==> config.mk <==
export PLATFORM = ihp-sg13g2
export DESIGN_NAME = wb_gpio_ctrl_flat
export DESIGN_NICKNAME = d
export VERILOG_FILES = /design/src/rtl/wb_gpio_ctrl_if.sv /design/src/rtl/wb_gpio_ctrl.sv /design/src/flat_wrapper.sv
export SDC_FILE = /design/constraint.sdc
export NUM_CORES = 1
export LEC_CHECK = 0
export ABC_AREA = 1
export BUFFER_PORTS_ARGS = -buffer_cell sg13g2_buf_2
export CAP_MARGIN = 20
export CORE_ASPECT_RATIO = 1.75
export CORE_MARGIN = 20
export CORE_UTILIZATION = 40
export CTS_CLUSTER_DIAMETER = 120
export CTS_CLUSTER_SIZE = 8
export DETAILED_ROUTE_END_ITERATION = 8
export SETUP_SLACK_MARGIN = 0.3
export SYNTH_ARGS = -nofsm -noshare
export SYNTH_HDL_FRONTEND = slang
export SYNTH_SLANG_ARGS = --single-unit
==> constraint.sdc <==
create_clock -name wb_clk_i -period 2 [get_ports wb_clk_i]
set_clock_uncertainty 0.2 [all_clocks]
set_input_delay 0 -clock wb_clk_i [delete_from_list [all_inputs] [get_ports wb_clk_i]]
set_output_delay 0 -clock wb_clk_i [all_outputs]
set_load 0.02 [all_outputs]
==> src/rtl/wb_gpio_ctrl_if.sv <==
// Wishbone classic slave bus bundle for the GPIO controller (32-bit data, byte address).
// Master drives cyc/stb/we/sel/adr/dat_i; slave returns ack and read data.
interface wb_gpio_ctrl_if;
    logic        wbs_cyc_i;
    logic        wbs_stb_i;
    logic        wbs_we_i;
    logic [3:0]  wbs_sel_i;
    logic [31:0] wbs_adr_i;
    logic [31:0] wbs_dat_i;
    logic        wbs_ack_o;
    logic [31:0] wbs_dat_o;

    modport master (
        output wbs_cyc_i, wbs_stb_i, wbs_we_i, wbs_sel_i, wbs_adr_i, wbs_dat_i,
        input  wbs_ack_o, wbs_dat_o
    );

    modport slave (
        input  wbs_cyc_i, wbs_stb_i, wbs_we_i, wbs_sel_i, wbs_adr_i, wbs_dat_i,
        output wbs_ack_o, wbs_dat_o
    );
endinterface

==> src/rtl/wb_gpio_ctrl.sv <==
// Wishbone GPIO controller: OUT/OEB/IEN/STAT registers, 2-flop input sync, sticky edge status, irq.
// Latency: ack one cycle after a hit, then one forced-low cycle; irq four edges after a pin change.
// Optional falling-edge polarity register (POL) is built when WB_GPIO_FALL_EDGE_EN is defined.
module wb_gpio_ctrl #(
    parameter logic [31:0] BASE_ADR = 32'h3000_0000,
    parameter int          IO_W     = 38
) (
    input  logic            wb_clk_i,
    input  logic            wb_rst_n_i,
    wb_gpio_ctrl_if.slave   wbs,
    input  logic [IO_W-1:0] io_in,
    output logic [IO_W-1:0] io_out,
    output logic [IO_W-1:0] io_oeb,
    output logic            irq_o
);
    localparam logic [4:0] IDX_OUT  = 5'd0;
    localparam logic [4:0] IDX_OEB  = 5'd1;
    localparam logic [4:0] IDX_IN   = 5'd2;
    localparam logic [4:0] IDX_IEN  = 5'd3;
    localparam logic [4:0] IDX_STAT = 5'd4;
    localparam logic [4:0] IDX_POL  = 5'd5;

    logic            ack_q;
    logic [31:0]     dat_q;
    logic            irq_q;
    logic [IO_W-1:0] out_q, oeb_q, ien_q, stat_q;
    logic [IO_W-1:0] s1_q, s2_q, prev_q;
    logic [IO_W-1:0] evt, clr, wmask, wdat;
    logic [63:0]     m64, d64, rd64;
    logic [31:0]     mask32, rdata;
    logic [4:0]      idx;
    logic            hit, acc, wr, hi;
    logic            unused_adr;

    // Each register is a 64-bit view split into LO/HI words; adr[2] picks the word.
    assign hit = wbs.wbs_cyc_i & wbs.wbs_stb_i & (wbs.wbs_adr_i[31:8] == BASE_ADR[31:8]);
    assign acc = hit & ~ack_q;
    assign wr  = acc & wbs.wbs_we_i;
    assign idx = wbs.wbs_adr_i[7:3];
    assign hi  = wbs.wbs_adr_i[2];
    assign unused_adr = ^wbs.wbs_adr_i[1:0];

    assign mask32 = {{8{wbs.wbs_sel_i[3]}}, {8{wbs.wbs_sel_i[2]}},
                     {8{wbs.wbs_sel_i[1]}}, {8{wbs.wbs_sel_i[0]}}};
    assign m64    = hi ? {mask32, 32'h0} : {32'h0, mask32};
    assign d64    = hi ? {wbs.wbs_dat_i, 32'h0} : {32'h0, wbs.wbs_dat_i};
    assign wmask  = IO_W'(m64);
    assign wdat   = IO_W'(d64);
    assign clr    = (wr && idx == IDX_STAT) ? (wdat & wmask) : '0;

`ifdef WB_GPIO_FALL_EDGE_EN
    logic [IO_W-1:0] pol_q;
    // XOR with POL turns a falling edge into a rising one for the detector.
    assign evt = (s2_q ^ pol_q) & ~(prev_q ^ pol_q);
`else
    assign evt = s2_q & ~prev_q;
`endif

    always_comb begin
        rd64 = 64'h0;
        case (idx)
            IDX_OUT:  rd64 = 64'(out_q);
            IDX_OEB:  rd64 = 64'(oeb_q);
            IDX_IN:   rd64 = 64'(s2_q);
            IDX_IEN:  rd64 = 64'(ien_q);
            IDX_STAT: rd64 = 64'(stat_q);
`ifdef WB_GPIO_FALL_EDGE_EN
            IDX_POL:  rd64 = 64'(pol_q);
`endif
            default:  rd64 = 64'h0;
        endcase
        rdata = hi ? rd64[63:32] : rd64[31:0];
    end

    always_ff @(posedge wb_clk_i or negedge wb_rst_n_i) begin
        if (!wb_rst_n_i) begin
            ack_q  <= 1'b0;
            dat_q  <= '0;
            irq_q  <= 1'b0;
            out_q  <= '0;
            oeb_q  <= '1;
            ien_q  <= '0;
            stat_q <= '0;
            s1_q   <= '0;
            s2_q   <= '0;
            prev_q <= '0;
`ifdef WB_GPIO_FALL_EDGE_EN
            pol_q  <= '0;
`endif
        end else begin
            ack_q  <= acc;
            dat_q  <= (acc && !wbs.wbs_we_i) ? rdata : 32'h0;
            s1_q   <= io_in;
            s2_q   <= s1_q;
            prev_q <= s2_q;
            // A new edge wins over a same-cycle W1C of that bit.
            stat_q <= (stat_q & ~clr) | evt;
            irq_q  <= |(stat_q & ien_q);
            if (wr) begin
                case (idx)
                    IDX_OUT: out_q <= (out_q & ~wmask) | (wdat & wmask);
                    IDX_OEB: oeb_q <= (oeb_q & ~wmask) | (wdat & wmask);
                    IDX_IEN: ien_q <= (ien_q & ~wmask) | (wdat & wmask);
`ifdef WB_GPIO_FALL_EDGE_EN
                    IDX_POL: pol_q <= (pol_q & ~wmask) | (wdat & wmask);
`endif
                    default: ;
                endcase
            end
        end
    end

    assign wbs.wbs_ack_o = ack_q;
    assign wbs.wbs_dat_o = dat_q;
    assign io_out        = out_q;
    assign io_oeb        = oeb_q;
    assign irq_o         = irq_q;
endmodule

==> src/flat_wrapper.sv <==
// flat-port wrapper written by rule: the top's interface ports become plain ports
module wb_gpio_ctrl_flat 
#(
    parameter logic [31:0] BASE_ADR = 32'h3000_0000,
    parameter int          IO_W     = 38
)
  (wb_clk_i, wb_rst_n_i, io_in, io_out, io_oeb, irq_o, wbs_wbs_cyc_i, wbs_wbs_stb_i, wbs_wbs_we_i, wbs_wbs_sel_i, wbs_wbs_adr_i, wbs_wbs_dat_i, wbs_wbs_ack_o, wbs_wbs_dat_o);
  wb_gpio_ctrl_if wbs_i ();
  input  logic wb_clk_i;
  input  logic wb_rst_n_i;
  input  logic [IO_W-1:0] io_in;
  output logic [IO_W-1:0] io_out;
  output logic [IO_W-1:0] io_oeb;
  output logic irq_o;
  input wire logic [$bits(wbs_i.wbs_cyc_i)-1:0] wbs_wbs_cyc_i;
  input wire logic [$bits(wbs_i.wbs_stb_i)-1:0] wbs_wbs_stb_i;
  input wire logic [$bits(wbs_i.wbs_we_i)-1:0] wbs_wbs_we_i;
  input wire logic [$bits(wbs_i.wbs_sel_i)-1:0] wbs_wbs_sel_i;
  input wire logic [$bits(wbs_i.wbs_adr_i)-1:0] wbs_wbs_adr_i;
  input wire logic [$bits(wbs_i.wbs_dat_i)-1:0] wbs_wbs_dat_i;
  output wire logic [$bits(wbs_i.wbs_ack_o)-1:0] wbs_wbs_ack_o;
  output wire logic [$bits(wbs_i.wbs_dat_o)-1:0] wbs_wbs_dat_o;
  assign wbs_i.wbs_cyc_i = wbs_wbs_cyc_i;
  assign wbs_i.wbs_stb_i = wbs_wbs_stb_i;
  assign wbs_i.wbs_we_i = wbs_wbs_we_i;
  assign wbs_i.wbs_sel_i = wbs_wbs_sel_i;
  assign wbs_i.wbs_adr_i = wbs_wbs_adr_i;
  assign wbs_i.wbs_dat_i = wbs_wbs_dat_i;
  assign wbs_wbs_ack_o = wbs_i.wbs_ack_o;
  assign wbs_wbs_dat_o = wbs_i.wbs_dat_o;
  wb_gpio_ctrl #(.BASE_ADR(BASE_ADR), .IO_W(IO_W)) u_core (.wb_clk_i(wb_clk_i), .wb_rst_n_i(wb_rst_n_i), .wbs(wbs_i), .io_in(io_in), .io_out(io_out), .io_oeb(io_oeb), .irq_o(irq_o));
endmodule
==> results of run 1 <==
final cells by class:
type                            instances  area (um^2)
Sequential cell                       300        14700
Fill cell                            3145        27100
Clock buffer                           49         2220
Inverter                               87          517
Multi-Input combinational cell        863         7450
Timing Repair Buffer                  576         6340
Clock inverter                          1         10.9
sequential cells by signal, indices dropped and copies added, names as in the netlist:
| name | cells |
|---|---|
| u_core.irq_o | 1 |
| u_core.wbs.wbs_ack_o | 1 |
| u_core.io_oeb | 38 |
| u_core.s2_q | 38 |
| u_core.s1_q | 38 |
| u_core.io_out | 38 |
| u_core.ien_q | 38 |
| u_core.prev_q | 38 |
| u_core.stat_q | 38 |
| u_core.wbs.wbs_dat_o | 32 |
power groups by stage:
stage          sequential [mW]  combinational [mW]  clock, mW
2_1_floorplan             8.13               0.133          0
3_3_place_gp              8.13               0.360          0
4_1_cts                   8.08               0.554       5.36
3_5_place_dp              8.13               0.365          0
6_report                  8.08               0.562       5.34
5_1_grt                   8.08               0.604       5.58
layer usage:
layer,vias up,GRT usage [%]
Metal5,-,0
Metal3,435,14.8
Metal2,5444,24.7
Metal4,4,0.619
Metal1,5788,-
timing repair:
action                     CTS  global route
hold buffers               171             2
gates resized for setup      0            11
hold endpoints to repair   243             2
setup endpoints to repair   19            64
setup buffers                1             5
pin swaps                    1             3
worst paths after layout:
kind	to	slack [ns]	from	cells past startpoint
worst max register to register	u_core.ien_q[17]$_DFFE_PN0P_	0.37	u_core.wbs.wbs_ack_o$_DFF_PN0_	9
max in group asynchronous	u_core.irq_o$_DFF_PN0_	0.76	wb_rst_n_i	5
min in group asynchronous	u_core.ien_q[33]$_DFFE_PN0P_	0.28	wb_rst_n_i	3
worst min register to register	u_core.s2_q[26]$_DFF_PN0_	-0.007	u_core.s1_q[26]$_DFF_PN0_	0
worst min-delay path	u_core.s2_q[26]$_DFF_PN0_	-0.007	u_core.s1_q[26]$_DFF_PN0_	0
worst max-delay path	u_core.io_oeb[2]$_DFFE_PN1P_	0.33	wbs_wbs_adr_i[28]	12
worst max-delay path, cell delays in order:
cell           delay (ns)
dlygate4sd3_1        0.36
buf_2                0.08
nand2_1              0.07
inv_1                0.04
nand2_1              0.04
nor2_1               0.09
nand2_2              0.09
nor3_2               0.13
buf_8                0.12
dlygate4sd3_1        0.38
nand4_1              0.15
nand2_1              0.05
synthesized netlist by cell type:
cell        n
a21oi_1    24
nand2_1   417
inv_1      81
buf_8      15
nand4_1   141
and2_1      6
nor4_1      1
inv_16      1
nor3_2      2
dfrbpq_1  300
nor3_1      2
nor2b_1     7
and3_1      3
buf_2      48
buf_4       8
nand2_2    11
nor2_1     68
buf_16      2
buf_1      16
nand3_1    52
a221oi_1    6
inv_2       5
nand3b_1    1
a22oi_1    63
nand2b_1   38
o21ai_1     2
nor2_2     19
logic make-up after synthesis:
logic type | count (synthesis) | synth area share, %
simple gates | 768 | 27.1
buf+inv | 176 | 6.84
flops | 300 | 61.9
compound gates | 95 | 4.24
==> metrics.txt, run 1 <==
Iter 0 DRT Violations 702; combinational fraction of design power 4.0%; Mapped Nets 1450; switching pwr 2.08 mW; MaxCap Viol Count 0; Worst Tran Pin Value 0.349 ns; P_int 11.9 mW; pwr dens 448 mW/mm^2; fin util 53.5%; initial antenna violation count 0; max-fanout violation count 0; n_diodes 0; Core Region 0.0584 mm^2; P_leak 1940 nW; Min Hold Slack -0.00675 ns; ANT nets after route 0; share of the synthesized area in the top cell type 61.9%; RSZ-0062 raised after global routing no; Max Slew Vio Count 0; vias in the first global route 11761; via count 11671; clock sinks 300; Metal3 Wirelength 26400 um; Die Span X 224 um; failing checks negative hold slack; power after layout 14.0 mW; Clock Latency Late Sink 0.27 ns; share of cells above drive strength 1 18.6%; Seq/Total Area, Yosys 61.9%; Tapcells 0; Final Non-Filler Cells 1876; Achievable Freq 0.599 GHz; highest metal used Metal5; CP Launch Type primary input; Placed Cells 1648; Final Hold Viols 2; Slew Limit Headroom 86.1%; total grt overflow 0; clock share of power 38.2%; Post-Synthesis Cell Area 0.0238 mm^2; peak supply drop 24.6 mV; gr usage total 9.74%; placed instance area 0.0261 mm^2; Nets 1986; Setup crit end kind register; Yosys cell types 27; cell count after synthesis 1339; Die Y 362 um; count of input and output buffers 218; WP data arrival 1.62 ns; Routed WL 60600 um; most frequent cells in the layout nand2_1 (415), dfrbpq_1 (300), buf_2 (242), dlygate4sd3_1 (172), buf_1 (149); global-route wire length before repair 89300 um; final worst slack 0.331 ns; most common cell after layout, fill and taps aside nand2_1; Clock Pin Slew Worst Setup and Hold Paths 0.02 ns; status finished with violations; H-tree depth 3; CTS max path bufs 3; largest net degree at the start of global routing 9; TritonCTS clock tree done; Metal2 Wirelength 30900 um; CP required 1.95 ns; TritonCTS Buffers 47; Yosys top cell by area dfrbpq_1; DRT Pass-1 Iters 5; HPWL after DPL 45700 um; warnings from Yosys 1; setup_tns 0 ns; # IOs 221; HP Class register to register; DIE AREA 0.0813 mm^2; Switching Share 14.8%; sequential power share 57.8%; Final GP Congestion 0.598; starting density of the core 40.7%; Area contributors post-synth dfrbpq_1 (62%), nand2_1 (13%), nand4_1 (6.5%); #FFs+latches synth 300; DP Worst Slack 0.260 ns; Final Critical Period 1.67 ns; Tcrit/Tclk final 83.5%; DRC 0; drt wl/cell 32.3 um; routed wl Metal4 3250 um; area delta synth->final 31.5%; Rows 84; vias per cell 6.22; Root Buffer buf_16; Setup CP Type primary input to register; final setup vio count 0; Crit Path Max Fanout 8; fin area 0.0312 mm^2; syn avg cell area 17.7 um^2
Note: power is estimated with default switching activity, not from simulation.
==> run 2, diff against run 1 <==
==> constraint.sdc (replaced) <==
create_clock -name wb_clk_i -period 1.4 [get_ports wb_clk_i]
set_clock_uncertainty 0.2 [all_clocks]
set_input_delay 0 -clock wb_clk_i [delete_from_list [all_inputs] [get_ports wb_clk_i]]
set_output_delay 0 -clock wb_clk_i [all_outputs]
set_load 0.02 [all_outputs]
==> run 2 against run 1 <==
  * The run still ends with negative hold slack unresolved
  * Cell count is 2.6% higher
  * Cell area is 7.0% higher
  * First-iteration DRC count is 15% higher
  * Count of clock-buffer cells in the layout stayed put
  * Clock power is 43% higher
  * Power is 43% higher
  * Core utilization is 3.8 points higher
  * Sequential share of layout area is 3.0 points lower
  * Largest cell class unchanged
  * Largest power group unchanged
  * Highest routed layer unchanged
==> metrics.txt, run 2 (synthesis results as in run 1) <==
status finished with violations (unchanged); failing checks negative hold slack (unchanged); gr usage total 10.0% (was 9.74%); Max Slew Vio Count 0 (unchanged); Routed WL 62600 um (was 60600 um); clock sinks 300 (unchanged); RSZ-0062 raised after global routing yes (was no); Final Hold Viols 14 (was 2); Metal4 GRT Util 0.570% (was 0.619%); CTS max path bufs 3 (unchanged); DP Worst Slack 0.00146 ns (was 0.260 ns); CP required 1.35 ns (was 1.95 ns); most common cell after layout, fill and taps aside nand2_1 (unchanged); TritonCTS Buffers 47 (unchanged); WP data arrival 1.29 ns (was 1.62 ns); global-route wire length before repair 92200 um (was 89300 um); Rows 84 (unchanged); CP Launch Type register (was primary input); DIE AREA 0.0813 mm^2 (unchanged); P_leak 1850 nW (was 1940 nW); Tapcells 0 (unchanged); MaxCap Viol Count 0 (unchanged); TritonCTS clock tree done (unchanged); via count 11851 (was 11671); pwr dens 597 mW/mm^2 (was 448 mW/mm^2); Die Y 362 um (unchanged); placed instance area 0.0272 mm^2 (was 0.0261 mm^2); peak supply drop 9.77 mV (was 24.6 mV); Crit Path Max Fanout 6 (was 8); Metal2 Usage GRT 26.1% (was 24.7%); busiest grt layer Metal2 (unchanged); drt wl/cell 32.5 um (was 32.3 um); Post-CTS Hold Buffers 142 (was 171); total grt overflow 0 (unchanged); Setup crit end kind register (unchanged); max-fanout violation count 0 (unchanged); Clock Latency Late Sink 0.27 ns (about the same); Final Critical Period 1.34 ns; Min Hold Slack -0.152 ns (was -0.00675 ns); grt Metal3 use 14.8% (about the same); Worst Tran Pin Value 0.253 ns (was 0.349 ns); vias per cell 6.16 (was 6.22); DRT Pass-1 Iters 4 (was 5); vias in the first global route 11906 (was 11761); HPWL after DPL 47500 um (was 45700 um); Slew Limit Headroom 89.9% (was 86.1%); share of cells above drive strength 1 29.2% (was 18.6%); fin area 0.0334 mm^2 (was 0.0312 mm^2); n_diodes 0 (unchanged); initial antenna violation count 0 (unchanged); Nets 2035 (was 1986); largest net degree at the start of global routing 9 (unchanged); Iter 0 DRT Violations 809 (was 702); final setup vio count 0 (unchanged); Final GP Congestion 0.587 (was 0.598); ANT nets after route 0 (unchanged); area delta synth->final 40.7% (was 31.5%); starting density of the core 40.7% (unchanged); Tcrit/Tclk final 95.4%; Root Buffer buf_16 (unchanged); most frequent cells in the layout nand2_1 (341), dfrbpq_1 (289), buf_2 (269), dlygate4sd3_1 (142), nand4_1 (141) (was nand2_1 (415), dfrbpq_1 (300), buf_2 (242), dlygate4sd3_1 (172), buf_1 (149)); Clock Pin Slew Worst Setup and Hold Paths 0.02 ns (about the same); # IOs 221 (unchanged); Die Span X 224 um (unchanged); Achievable Freq 0.749 GHz; HP Class primary input to register (was register to register); final worst slack 0.0650 ns (was 0.331 ns); count of input and output buffers 218 (unchanged); Core Region 0.0584 mm^2 (unchanged); Setup CP Type register to register (was primary input to register); H-tree depth 3 (unchanged); DRC 0 (unchanged)
## run 2: changes by cell type in the layout (fill, tap and decap cells not counted), moves of 13 or more
cell,before,now
buf_16,49,71
nor2_2,20,37
buf_4,6,19
buf_2,242,269
nor2_1,67,50
buf_1,149,121
nand2_1,415,341
dlygate4sd3_1,172,142
nand2_2,13,87
buf_8,7,52
## run 2: worst paths after layout
path / startpoint / to / slack [ns] / depth (start not counted)
max reg2reg: u_core.wbs.wbs_ack_o$_DFF_PN0_ / u_core.stat_q[37]$_DFF_PN0_ / 0.06 / 10
min: wbs_wbs_sel_i[0] / u_core.io_oeb[37]$_DFFE_PN1P_ / -0.15 / 5
min reg2reg: u_core.s1_q[29]$_DFF_PN0_ / u_core.s2_q[29]$_DFF_PN0_ / 0 / 0
max in group asynchronous: wb_rst_n_i / u_core.io_out[0]$_DFFE_PN0P_ / 0.59 / 4
max: u_core.wbs.wbs_ack_o$_DFF_PN0_ / u_core.stat_q[37]$_DFF_PN0_ / 0.06 / 10
min in group asynchronous: wb_rst_n_i / u_core.io_oeb[30]$_DFFE_PN1P_ / 0.04 / 2
## run 2: where the power goes
part | internal (mW) | total (mW) | switching, mW
clock network | 5.10 | 7.61 | 2.51
logic | 0.422 | 0.817 | 0.395
registers | 11.5 | 11.5 | 0.0439
total | 17.0 | 20.0 | 2.95
## run 2: timing repair
item | CTS | global route
pin swaps | 38 | 25
setup endpoints to repair | 185 | 185
hold endpoints to repair | 245 | 16
setup buffers | 18 | 12
gates resized for setup | 148 | 60
## run 2: stage by stage
| step | hold WS [ns] | setup TNS, ns | power, mW | std cells | utilization [%] |
|---|---|---|---|---|---|
| finish | -0.152 | 0 | 20.0 | 1925 | 57.3 |
| global placement | -0.109 | 0 | 12.2 | 1703 | 46.6 |
| detailed placement | -0.109 | 0 | 12.2 | 1703 | 46.6 |
| CTS | -0.147 | 0 | 20.0 | 1913 | 56.4 |
| global route | -0.204 | -0.0131 | 20.4 | 1925 | 57.3 |
| floorplan | -0.168 | 0 | 11.8 | 1339 | - |
## run 2: layer usage
metal   wire, um  share of wire (%)
Metal2     32500                 52
Metal3     26300                 42
Metal4      3810                6.1
Metal5        60              0.096
## run 2: layout make-up
cell class	instances	area, um^2
inverters	87	517
fillers	3045	24900
multi-input cells	863	7820
repair buffers	625	8140
clock inverters	1	10.9
clock buffers	49	2220
flip-flops and latches	300	14700
## run 2: critical path, stage by stage (launching register included)
cell	delay, ns
dfrbpq_2	0.18
nor2_2	0.05
nand2_2	0.06
nor3_2	0.16
buf_2	0.13
buf_8	0.09
buf_16	0.08
buf_8	0.06
nand3_1	0.10
nand2_1	0.06
nand2_1	0.04
==> run 3, diff against run 2 <==
--- a/config.mk
+++ b/config.mk
@@ -10,10 +10,11 @@
 export CAP_MARGIN = 20
 export CORE_ASPECT_RATIO = 1.75
 export CORE_MARGIN = 20
-export CORE_UTILIZATION = 40
+export CORE_UTILIZATION = 45
 export CTS_CLUSTER_DIAMETER = 120
 export CTS_CLUSTER_SIZE = 8
 export DETAILED_ROUTE_END_ITERATION = 8
+export PLACE_DENSITY = 0.7
 export SETUP_SLACK_MARGIN = 0.3
 export SYNTH_ARGS = -nofsm -noshare
 export SYNTH_HDL_FRONTEND = slang
==> run 3 against run 2 <==
  * The run still ends with negative hold slack unresolved
  * Count of clock-buffer cells in the layout unchanged
  * Routed wire length decreased by 1.9%
  * First-iteration DRC count increased by 11%
  * Sequential power about the same
  * Hold slack improved by 0.11 ns
  * Flip-flop and latch count unchanged
  * Worst setup slack improved by 0.0097 ns
  * Core utilization increased by 7.4 points
  * Combinational power about the same
  * Die area decreased by 9.5%
  * Sequential share of layout area decreased by 0.097 points
  * Register-to-register slack about the same
  * Largest power group unchanged
==> metrics.txt, run 3 (synthesis results as in run 1) <==
status finished with violations (unchanged); failing checks negative hold slack (unchanged); Tcrit/Tclk final 94.7% (was 95.4%); # IOs 221 (unchanged); Setup crit end kind register (unchanged); final setup vio count 0 (unchanged); pwr dens 598 mW/mm^2 (was 597 mW/mm^2); peak supply drop 8.86 mV (was 9.77 mV); RSZ-0062 raised after global routing yes (unchanged); count of input and output buffers 218 (unchanged); Max Slew Vio Count 0 (unchanged); Core Region 0.0517 mm^2 (was 0.0584 mm^2); most common cell after layout, fill and taps aside nand2_1 (unchanged); Metal2 Wirelength 31800 um (was 32500 um); DIE AREA 0.0735 mm^2 (was 0.0813 mm^2); reg2reg setup slack 0.07 ns (was 0.06 ns); DRT Pass-1 Iters 4 (unchanged); Nets 2024 (was 2035); routed wl Metal4 5090 um (was 3810 um); CP required 1.35 ns (about the same); setup_tns 0 ns (unchanged); sequential power share 57.7% (was 57.8%); Worst Tran Pin Value 0.250 ns (was 0.253 ns); largest net degree at the start of global routing 9 (unchanged); highest metal used Metal5 (unchanged); DRC 0 (unchanged); H-tree depth 3 (unchanged); Setup CP Type register to register (unchanged); total grt overflow 0 (unchanged); Crit Path Max Fanout 8 (was 6); clock sinks 300 (unchanged); reg2reg start u_core.wbs.wbs_ack_o$_DFF_PN0_ (unchanged); critical path's slowest cell dfrbpq_2 (unchanged); via count 12011 (was 11851); delay of the slowest cell on the worst path 0.19 ns (was 0.18 ns); Clock Pin Slew Worst Setup and Hold Paths 0.03 ns (was 0.02 ns); worst hold endpoint u_core.stat_q[37]$_DFF_PN0_ (was u_core.io_oeb[37]$_DFFE_PN1P_); max-fanout violation count 0 (unchanged); vias per cell 6.28 (was 6.16); Achievable Freq 0.755 GHz (was 0.749 GHz); switching pwr 2.98 mW (was 2.95 mW); HPWL after DPL 45700 um (was 47500 um); Placed Cells 1691 (was 1703); power after layout 20.0 mW (about the same); initial antenna violation count 0 (unchanged); most frequent cells in the layout nand2_1 (305), dfrbpq_1 (295), buf_2 (266), dlygate4sd3_1 (142), nand4_1 (141) (was nand2_1 (341), dfrbpq_1 (289), buf_2 (269), dlygate4sd3_1 (142), nand4_1 (141)); Final Non-Filler Cells 1914 (was 1925); Root Buffer buf_16 (unchanged); cells along the critical path nor2_2, nand2_2, nor3_2, buf_8, buf_1, buf_8, nand3_1, nand2_1, nand2_1 (was nor2_2, nand2_2, nor3_2, buf_2, buf_8, buf_16, buf_8, nand3_1, nand2_1, nand2_1); gr usage total 10.9% (was 10.0%); TritonCTS clock tree done (unchanged); area delta synth->final 40.9% (was 40.7%); fin util 64.7% (was 57.3%); share of cells above drive strength 1 30.6% (was 29.2%); fillers 2416 (was 3045); CTS max path bufs 3 (unchanged); clock share of power 38.2% (was 38.1%); Final Hold Viols 9 (was 14); TritonCTS Buffers 47 (unchanged); WP data arrival 1.27 ns (was 1.29 ns); HP Class primary input to register (unchanged); Min Hold Slack -0.0377 ns (was -0.152 ns); Die Y 344 um (was 362 um); Slew Limit Headroom 90.0% (was 89.9%); Iter 0 DRT Violations 895 (was 809); Final GP Congestion 0.533 (was 0.587); Final Critical Period 1.33 ns (was 1.34 ns); hold path depth 6 (was 5); ANT nets after route 0 (unchanged); Routed WL 61400 um (was 62600 um); P_int 17.0 mW (about the same); Die Span X 214 um (was 224 um); drt wl/cell 32.1 um (was 32.5 um); Rows 79 (was 84); combinational fraction of design power 4.1% (about the same); Reg2Reg Depth 9 (was 10); starting density of the core 45.9% (was 40.7%); Switching Share 14.9% (was 14.8%); HP Start wbs_wbs_sel_i[0] (unchanged); Metal3 Wirelength 24500 um (was 26300 um); Clock Latency Late Sink 0.27 ns (about the same); global-route wire length before repair 90100 um (was 92200 um); Tapcells 0 (unchanged); MaxCap Viol Count 0 (unchanged); worst r2r dst u_core.stat_q[2]$_DFF_PN0_ (was u_core.stat_q[37]$_DFF_PN0_); CP Launch Type register (unchanged); P_leak 1460 nW (was 1850 nW); vias in the first global route 11984 (was 11906); n_diodes 0 (unchanged)
[run 3: cell count changes in the layout (fill, tap and decap cells not counted), sizes merged]
cell	delta
buf	-11
[run 3: worst max-delay path by stage]
stage | startpoint | end | slack [ns] | cells past startpoint
floorplan | u_core.wbs.wbs_ack_o$_DFF_PN0_ | u_core.ien_q[10]$_DFFE_PN0P_ | 0.27 | 8
global placement | wbs_wbs_adr_i[24] | u_core.stat_q[14]$_DFF_PN0_ | 0.03 | 11
detailed placement | wbs_wbs_adr_i[10] | u_core.io_oeb[23]$_DFFE_PN1P_ | 0.003 | 12
CTS | u_core.wbs.wbs_ack_o$_DFF_PN0_ | u_core.io_out[33]$_DFFE_PN0P_ | 0.09 | 8
global route | u_core.wbs.wbs_ack_o$_DFF_PN0_ | u_core.io_out[26]$_DFFE_PN0P_ | 0.02 | 9
finish | u_core.wbs.wbs_ack_o$_DFF_PN0_ | u_core.stat_q[2]$_DFF_PN0_ | 0.07 | 9
[run 3: power by group through the flow]
stage	logic, mW	registers (mW)	clock network (mW)
after floorplan	0.192	11.6	0
after global placement	0.550	11.6	0
after detailed placement	0.561	11.6	0
after CTS	0.803	11.5	7.68
after global routing	0.877	11.5	7.96
final	0.818	11.5	7.64
[run 3: per-layer routing]
layer   vias to the layer above  track usage, %
Metal5                        -               0
Metal2                     5544            29.0
Metal1                     5879               -
Metal3                      575            15.1
Metal4                       13            1.23
[run 3: repair_timing]
action                                  in CTS  in global routing
pin swaps                                   44                 42
setup buffers                               25                  6
hold buffers                               141                  2
gates resized for setup                    167                 84
endpoints found under the hold margin      284                 43
endpoints found under the setup margin     185                298
[run 3: cell type report]
| class | count | area (um^2) | area share [%] |
|---|---|---|---|
| timing repair buffer | 614 | 8050 | 24.0 |
| clock buffer | 49 | 2220 | 6.64 |
| clock inverter | 1 | 10.9 | 0.0325 |
| sequential | 300 | 14700 | 43.9 |
| inverter | 87 | 541 | 1.62 |
| multi-input combinational | 863 | 7950 | 23.7 |
[run 3: metrics by stage]
| step | cell area (um^2) | worst slack, ns |
|---|---|---|
| detailed placement | 27000 | 0.00334 |
| finish | 33500 | 0.0747 |
| global route | 33500 | 0.0151 |
| floorplan | 23900 | 0.268 |
| global placement | 27000 | 0.0316 |
| CTS | 32800 | 0.0933 |
[run 3: critical path: cells and delay by family, from the launching register on]
kind                   cells  cell delay (ns)
DFF                        1             0.19
buffers and inverters      3             0.35
and+or+nand+nor            6             0.45
